==> config.mk <==
export PLATFORM = ihp-sg13g2
export DESIGN_NAME = butterfly_core_scaled
export DESIGN_NICKNAME = d
export VERILOG_FILES = /design/src/rtl/butterfly_core_scaled.sv
export SDC_FILE = /design/constraint.sdc
export NUM_CORES = 2
export LEC_CHECK = 0
export BUFFER_PORTS_ARGS = -buffer_cell sg13g2_buf_4
export CAP_MARGIN = 10
export CORE_UTILIZATION = 60
export DETAILED_ROUTE_END_ITERATION = 6
export HOLD_SLACK_MARGIN = 0.12
export PLACE_DENSITY = 0.82
export SLEW_MARGIN = 15
export SYNTH_ARGS = -nofsm -noshare
export SYNTH_HDL_FRONTEND = slang
export SYNTH_SLANG_ARGS = --single-unit
==> constraint.sdc <==
create_clock -name clk -period 7.5 [get_ports clk]
set_input_delay 0.75 -clock clk [delete_from_list [all_inputs] [get_ports clk]]
set_output_delay 0.75 -clock clk [all_outputs]
set_load 0.005 [all_outputs]
==> src/rtl/butterfly_core_scaled.sv <==
// Radix-2 DIT butterfly with valid/ready backpressure, runtime inverse mode,
// optional divide-by-2 with rounding, output saturation and overflow flags.
module butterfly_core_scaled #(
  parameter int FFT_N    = 10,
  parameter int FFT_DW   = 16,
  parameter int TW_DW    = 16,
  parameter int STAGE_BW = 4
) (
  input  logic                  clk,
  input  logic                  reset,
  input  logic [STAGE_BW-1:0]   fft_stage,
  input  logic                  inverse,
  input  logic                  scale_shift,
  input  logic                  in_valid,
  output logic                  in_ready,
  input  logic [1:0]            in_ctrl,
  input  logic [FFT_N-2:0]      in_addr,
  input  logic [2*FFT_DW-1:0]   in_a,
  input  logic [2*FFT_DW-1:0]   in_b,
  input  logic [TW_DW-1:0]      tw_re,
  input  logic [TW_DW-1:0]      tw_im,
  output logic                  out_valid,
  input  logic                  out_ready,
  output logic [1:0]            out_ctrl,
  output logic [FFT_N-2:0]      out_addr,
  output logic [2*FFT_DW-1:0]   out_a,
  output logic [2*FFT_DW-1:0]   out_b,
  output logic                  out_ovf,
  output logic                  ovf_sticky,
  input  logic                  ovf_clear,
  output logic                  stage_err
);

  localparam int PW = FFT_DW + TW_DW + 1;
  localparam int RW = FFT_DW + 2;
  localparam logic signed [PW-1:0] RND = PW'(1) <<< (TW_DW - 2);
  localparam logic signed [TW_DW-1:0] TW_MIN = {1'b1, {(TW_DW-1){1'b0}}};
  localparam logic signed [TW_DW-1:0] TW_MAX = {1'b0, {(TW_DW-1){1'b1}}};
  localparam logic signed [RW:0] S_MAX = (RW+1)'((1 << (FFT_DW - 1)) - 1);
  localparam logic signed [RW:0] S_MIN = -S_MAX - (RW+1)'(1);

  // Handshake: a beat moves on any edge where valid & ready are both high.
  // The whole pipe advances together on ce; the input is ready exactly when
  // the output register is empty or being drained this cycle.
  logic ce;
  assign ce       = ~out_valid | out_ready;
  assign in_ready = ce;

  logic stage_ok;
  assign stage_ok = 32'(fft_stage) < FFT_N;

  // S1: captured beat
  logic                     v1, inv1, scl1;
  logic [1:0]               ctrl1;
  logic [FFT_N-2:0]         addr1;
  logic signed [FFT_DW-1:0] ar1, ai1, br1, bi1;
  logic signed [TW_DW-1:0]  wr1, wi1;

  // S2: rounded complex product
  logic                     v2, scl2;
  logic [1:0]               ctrl2;
  logic [FFT_N-2:0]         addr2;
  logic signed [FFT_DW-1:0] ar2, ai2;
  logic signed [RW-1:0]     pr2, pi2;

  // S3: unscaled butterfly results
  logic                     v3, scl3;
  logic [1:0]               ctrl3;
  logic [FFT_N-2:0]         addr3;
  logic signed [RW-1:0]     xar3, xai3, xbr3, xbi3;

  // Conjugated twiddle; the most negative value cannot be negated exactly.
  logic signed [TW_DW-1:0] wi_eff;
  assign wi_eff = !inv1 ? wi1 : (wi1 == TW_MIN) ? TW_MAX : -wi1;

  logic signed [PW-1:0] bre, bie, wre, wie, pr_full, pi_full, pr_rnd, pi_rnd;
  assign bre     = PW'(br1);
  assign bie     = PW'(bi1);
  assign wre     = PW'(wr1);
  assign wie     = PW'(wi_eff);
  assign pr_full = bre * wre - bie * wie;
  assign pi_full = bre * wie + bie * wre;
  assign pr_rnd  = pr_full + RND;
  assign pi_rnd  = pi_full + RND;

  logic unused_bits;
  assign unused_bits = ^{pr_rnd[TW_DW-2:0], pi_rnd[TW_DW-2:0]};

  function automatic logic [FFT_DW:0] scale_sat(input logic signed [RW-1:0] x,
                                                input logic scl);
    logic signed [RW:0] t;
    logic               ov;
    t  = (RW+1)'(x);
    if (scl) begin
      t = t + (RW+1)'(1);
      t = t >>> 1;
    end
    ov = 1'b0;
    if (t > S_MAX) begin
      t  = S_MAX;
      ov = 1'b1;
    end else if (t < S_MIN) begin
      t  = S_MIN;
      ov = 1'b1;
    end
    return {ov, t[FFT_DW-1:0]};
  endfunction

  logic [FFT_DW:0] sar, sai, sbr, sbi;
  assign sar = scale_sat(xar3, scl3);
  assign sai = scale_sat(xai3, scl3);
  assign sbr = scale_sat(xbr3, scl3);
  assign sbi = scale_sat(xbi3, scl3);

  always_ff @(posedge clk) begin
    if (reset) begin
      v1 <= 1'b0; inv1 <= 1'b0; scl1 <= 1'b0; ctrl1 <= '0; addr1 <= '0;
      ar1 <= '0; ai1 <= '0; br1 <= '0; bi1 <= '0; wr1 <= '0; wi1 <= '0;
      v2 <= 1'b0; scl2 <= 1'b0; ctrl2 <= '0; addr2 <= '0;
      ar2 <= '0; ai2 <= '0; pr2 <= '0; pi2 <= '0;
      v3 <= 1'b0; scl3 <= 1'b0; ctrl3 <= '0; addr3 <= '0;
      xar3 <= '0; xai3 <= '0; xbr3 <= '0; xbi3 <= '0;
      out_valid <= 1'b0; out_ctrl <= '0; out_addr <= '0;
      out_a <= '0; out_b <= '0; out_ovf <= 1'b0;
    end else if (ce) begin
      // Illegal-stage beats are swallowed here as bubbles.
      v1    <= in_valid & stage_ok;
      inv1  <= inverse;
      scl1  <= scale_shift;
      ctrl1 <= in_ctrl;
      addr1 <= in_addr;
      ar1   <= in_a[FFT_DW-1:0];
      ai1   <= in_a[2*FFT_DW-1:FFT_DW];
      br1   <= in_b[FFT_DW-1:0];
      bi1   <= in_b[2*FFT_DW-1:FFT_DW];
      wr1   <= tw_re;
      wi1   <= tw_im;

      v2    <= v1;
      scl2  <= scl1;
      ctrl2 <= ctrl1;
      addr2 <= addr1;
      ar2   <= ar1;
      ai2   <= ai1;
      pr2   <= pr_rnd[PW-1:TW_DW-1];
      pi2   <= pi_rnd[PW-1:TW_DW-1];

      v3    <= v2;
      scl3  <= scl2;
      ctrl3 <= ctrl2;
      addr3 <= addr2;
      xar3  <= RW'(ar2) + pr2;
      xai3  <= RW'(ai2) + pi2;
      xbr3  <= RW'(ar2) - pr2;
      xbi3  <= RW'(ai2) - pi2;

      out_valid <= v3;
      out_ctrl  <= ctrl3;
      out_addr  <= addr3;
      out_a     <= {sai[FFT_DW-1:0], sar[FFT_DW-1:0]};
      out_b     <= {sbi[FFT_DW-1:0], sbr[FFT_DW-1:0]};
      out_ovf   <= sar[FFT_DW] | sai[FFT_DW] | sbr[FFT_DW] | sbi[FFT_DW];
    end
  end

  // Sticky flags; an overflow transfer beats a simultaneous clear.
  always_ff @(posedge clk) begin
    if (reset) begin
      ovf_sticky <= 1'b0;
      stage_err  <= 1'b0;
    end else begin
      if (out_valid & out_ready & out_ovf) ovf_sticky <= 1'b1;
      else if (ovf_clear)                  ovf_sticky <= 1'b0;
      if (in_valid & ce & ~stage_ok)       stage_err  <= 1'b1;
    end
  end

endmodule

==> results.py <==
metrics = {
    "floorplan": {
        "fp-row-count": 130,
        "num_tap_cells": 0,
        "initial_core_util_pct": 60.48,
        "dieArea_um2": 280800,
        "die_h_um": 529.9,
        "die_x_um": 529.9,
        "core_um2": 242900,
        "io_pins": 198,
    },
    "power": {
        "clock_power_share_pct": 6.6,
        "power.total_w": 0.02640,
        "max-vdd-ir-drop_mv": 44.04,
        "power_leakage_nw": 6557,
        "internal-power_w": 0.01299,
        "p_sw_w": 0.01341,
        "p_seq_share_pct": 13.7,
        "p_per_area_nw_per_um2": 177.5,
        "switching_share_pct": 50.77,
        "pwr-share-comb_pct": 79.7,
    },
    "timing": {
        "min_period_ps": 7136,
        "setup_viol": 0,
        "max_freq_ghz": 0.1401,
        "grt_setup_unrepaired": "yes",
        "fin_skew_ps": 51.69,
        "drv_fanout": 0,
        "hold_viol_final": 0,
        "tightest_slew_ps": 731.3,
        "max_slew_margin_pct": 70.83,
        "finalMaxSlewViolations": 0,
        "post-route-period-util_pct": 95.15,
    },
    "logic_synthesis": {
        "seq_area_frac_synth_pct": 11.77,
        "ys_ff_latch": 353,
        "yosys.area_share.simple_pct": 29.97,
        "synth_comb_area_leader": "simple AND/OR/NAND/NOR gates",
        "synth_area_um2": 146900,
        "avgSynthCellArea_um2": 10.86,
        "syn-instance-count": 13530,
        "synth_compound_area_share_pct": 22.32,
        "synth_cell_types": 44,
        "synthFlopType": "dfrbpq_1",
        "synthMuxAreaShare_pct": 1.262,
        "ys_warn_count": 1,
        "synth_xor_area_share_pct": 23.03,
    },
    "finish": {
        "fill_cells": 13600,
        "final_cell_area_um2": 148700,
        "multiInputGateArea_um2": 112600,
        "syn_to_final_growth_pct": 1.225,
        "nNetsFinal": 13700,
        "drive_above_1_share_pct": 3.099,
        "final_util_pct": 61.22,
        "final_cell_mix": "nand2_1 (2152), xnor2_1 (1762), nor2_1 (1292)",
        "diodes": 0,
        "final_common_cell": "nand2_1",
        "seqCellArea_um2": 17290,
    },
    "clocking": {
        "cts_buffers": 54,
        "cts_max_path_buffers": 3,
        "clock_sinks": 353,
        "cts_hold_buf": 0,
        "cts_tree": "done",
        "cts-htree-levels": 3,
        "path_clk_slew_ps": 30,
        "clock_latency_ps": 380,
        "cts_root_buffer": "buf_16",
    },
    "global_route": {
        "grt_antenna_before_repair": 1,
        "grt_pass1_wl_um": 592200,
        "grt_pass1_vias": 83530,
        "grt-ovfl-total": 0,
        "grt_max_degree": 9,
        "grt.total_usage_pct": 17.60,
    },
    "run": {
        "drv_cap": 0,
    },
    "route": {
        "num_vias": 94000,
        "top_layer_used": "Metal5",
        "drt-total-wl_um": 402200,
        "dr_wl_metal4_um": 62750,
        "first_pass_iters": 7,
        "route.metal3.wl_um": 167400,
        "ant_nets": 0,
        "viasPerCell": 6.919,
        "drc": 8,
        "first_iter_violations": 9770,
        "metal2_length_um": 162300,
        "wl_per_cell_um": 29.61,
    },
    "worst_setup_path": {
        "path_class": "flop to flop",
        "cp_max_fo": 8,
        "critPathMaxStageDelay_ps": 390,
        "cp-start-kind": "flop",
        "cp-end-kind": "flop",
        "critPathArrivalTime_ps": 7350,
        "cpMaxStageDelayCell": "a22oi_1",
        "cpMostUsedCell": "o21ai_1",
        "required_ps": 7720,
    },
    "hold_path": {
        "min_path_type": "flop to flop",
    },
    "status": {
        "status": "complete, but fails checks",
        "violations": "design-rule violations",
    },
    "placement": {
        "gp_congestion": 0.7171,
        "portBuffers": 196,
        "dp_hpwl_um": 339900,
        "placed_area_um2": 145600,
    },
}
-- metal layers --
layer	vias up	GRT usage, %
Metal1	44160	-
Metal2	41200	39.44
Metal3	7731	27.32
Metal4	911	4.316
Metal5	-	0.6727
-- repair_timing --
action / CTS / global route
resized for setup: 0 / 4
setup endpoints to repair: 0 / 8
setup buffers: 0 / 53
-- cell type report --
type                            count  share of cell area [%]
Timing Repair Buffer             1408                   8.015
Inverter                          324                   1.189
Tie cell                          353                   1.722
Multi-Input combinational cell  11090                   75.67
Clock inverter                      1                0.003660
Clock buffer                       59                   1.770
Sequential cell                   353                   11.63
-- critical path: cells and delay by family (launching register included) --
family / cells / cell delay [ps]
flip-flops: 1 / 260
AO/OA/AOI/OAI: 21 / 3050
AND/OR/NAND/NOR: 8 / 1240
buffers and inverters: 6 / 1250
XOR/XNOR: 7 / 1140
-- through the flow --
stage	hold WS (ps)	setup slack, ps	instances	TNS (ps)
after floorplan	269.3	1875	13880	0
after global placement	278.8	594.1	13470	0
after detailed placement	285.1	374.6	13470	0
after CTS	242.7	271.1	13530	0
after global routing	231.6	-20.11	13590	-21.60
final	288.7	363.8	13590	0
-- synthesized netlist by cell type, types with 27 or more instances --
cell / n / share of area, %
and3_1: 84 / 0.73
or2_1: 247 / 1.5
xor2_1: 569 / 5.6
nor3_1: 291 / 1.8
buf_8: 52 / 0.83
buf_2: 294 / 1.8
a221oi_1: 211 / 2.1
nand2b_1: 234 / 1.4
nor2b_1: 138 / 0.85
and2_1: 283 / 1.7
a21oi_1: 1195 / 7.4
nand3b_1: 41 / 0.35
and4_1: 41 / 0.41
a22oi_1: 283 / 2.1
nor2_1: 1292 / 6.4
o21ai_1: 1251 / 7.7
buf_4: 125 / 1.2
or3_1: 66 / 0.57
a21oi_2: 27 / 0.27
nand3_1: 281 / 1.7
xnor2_1: 1762 / 17
buf_1: 1282 / 6.3
inv_1: 321 / 1.2
nand4_1: 92 / 0.68
nor4_1: 54 / 0.40
dfrbpq_1: 353 / 12
mux2_1: 100 / 1.2
a21o_1: 317 / 2.7
nand2_1: 2153 / 11
-- flip-flops by register name (all words and copies together), names as in the netlist, 2 cells and up --
| name | count |
|---|---|
| addr1 | 9 |
| addr2 | 9 |
| addr3 | 9 |
| ai1 | 16 |
| ai2 | 16 |
| ar1 | 16 |
| ar2 | 16 |
| bi1 | 16 |
| br1 | 16 |
| ctrl1 | 2 |
| ctrl2 | 2 |
| ctrl3 | 2 |
| out_a | 32 |
| out_addr | 9 |
| out_b | 32 |
| out_ctrl | 2 |
| pi2 | 18 |
| pr2 | 18 |
| wi1 | 16 |
| wr1 | 16 |
| xai3 | 18 |
| xar3 | 18 |
| xbi3 | 17 |
| xbr3 | 17 |
-- logic make-up after synthesis --
logic type,after synthesis
simple gates,5367
compound gates,3288
xor+xnor,2331
buf+inv,2084
flops,353
mux,102
other cells,1
-- path summary, 6_finish.rpt --
check / start / end / slack, ps / depth (start not counted)
worst min register to register: stage_err$_SDFFE_PP0P_ / stage_err$_SDFFE_PP0P_ / 290 / 2
worst max-delay path: wi1[7]$_SDFFE_PP0P_ / pi2[17]$_SDFFE_PP0P_ / 360 / 42
worst min-delay path: stage_err$_SDFFE_PP0P_ / stage_err$_SDFFE_PP0P_ / 290 / 2
worst max register to register: wi1[7]$_SDFFE_PP0P_ / pi2[17]$_SDFFE_PP0P_ / 360 / 42
-- power by group through the flow --
stage / registers [W] / logic [W] / clock network (W)
final: 0.00361 / 0.0211 / 0.00173
after detailed placement: 0.00362 / 0.0209 / 0
after CTS: 0.00360 / 0.0211 / 0.00175
after global routing: 0.00364 / 0.0233 / 0.00182
after floorplan: 0.00344 / 0.0166 / 0
after global placement: 0.00359 / 0.0201 / 0
Note: power is estimated with default switching activity, not from simulation.
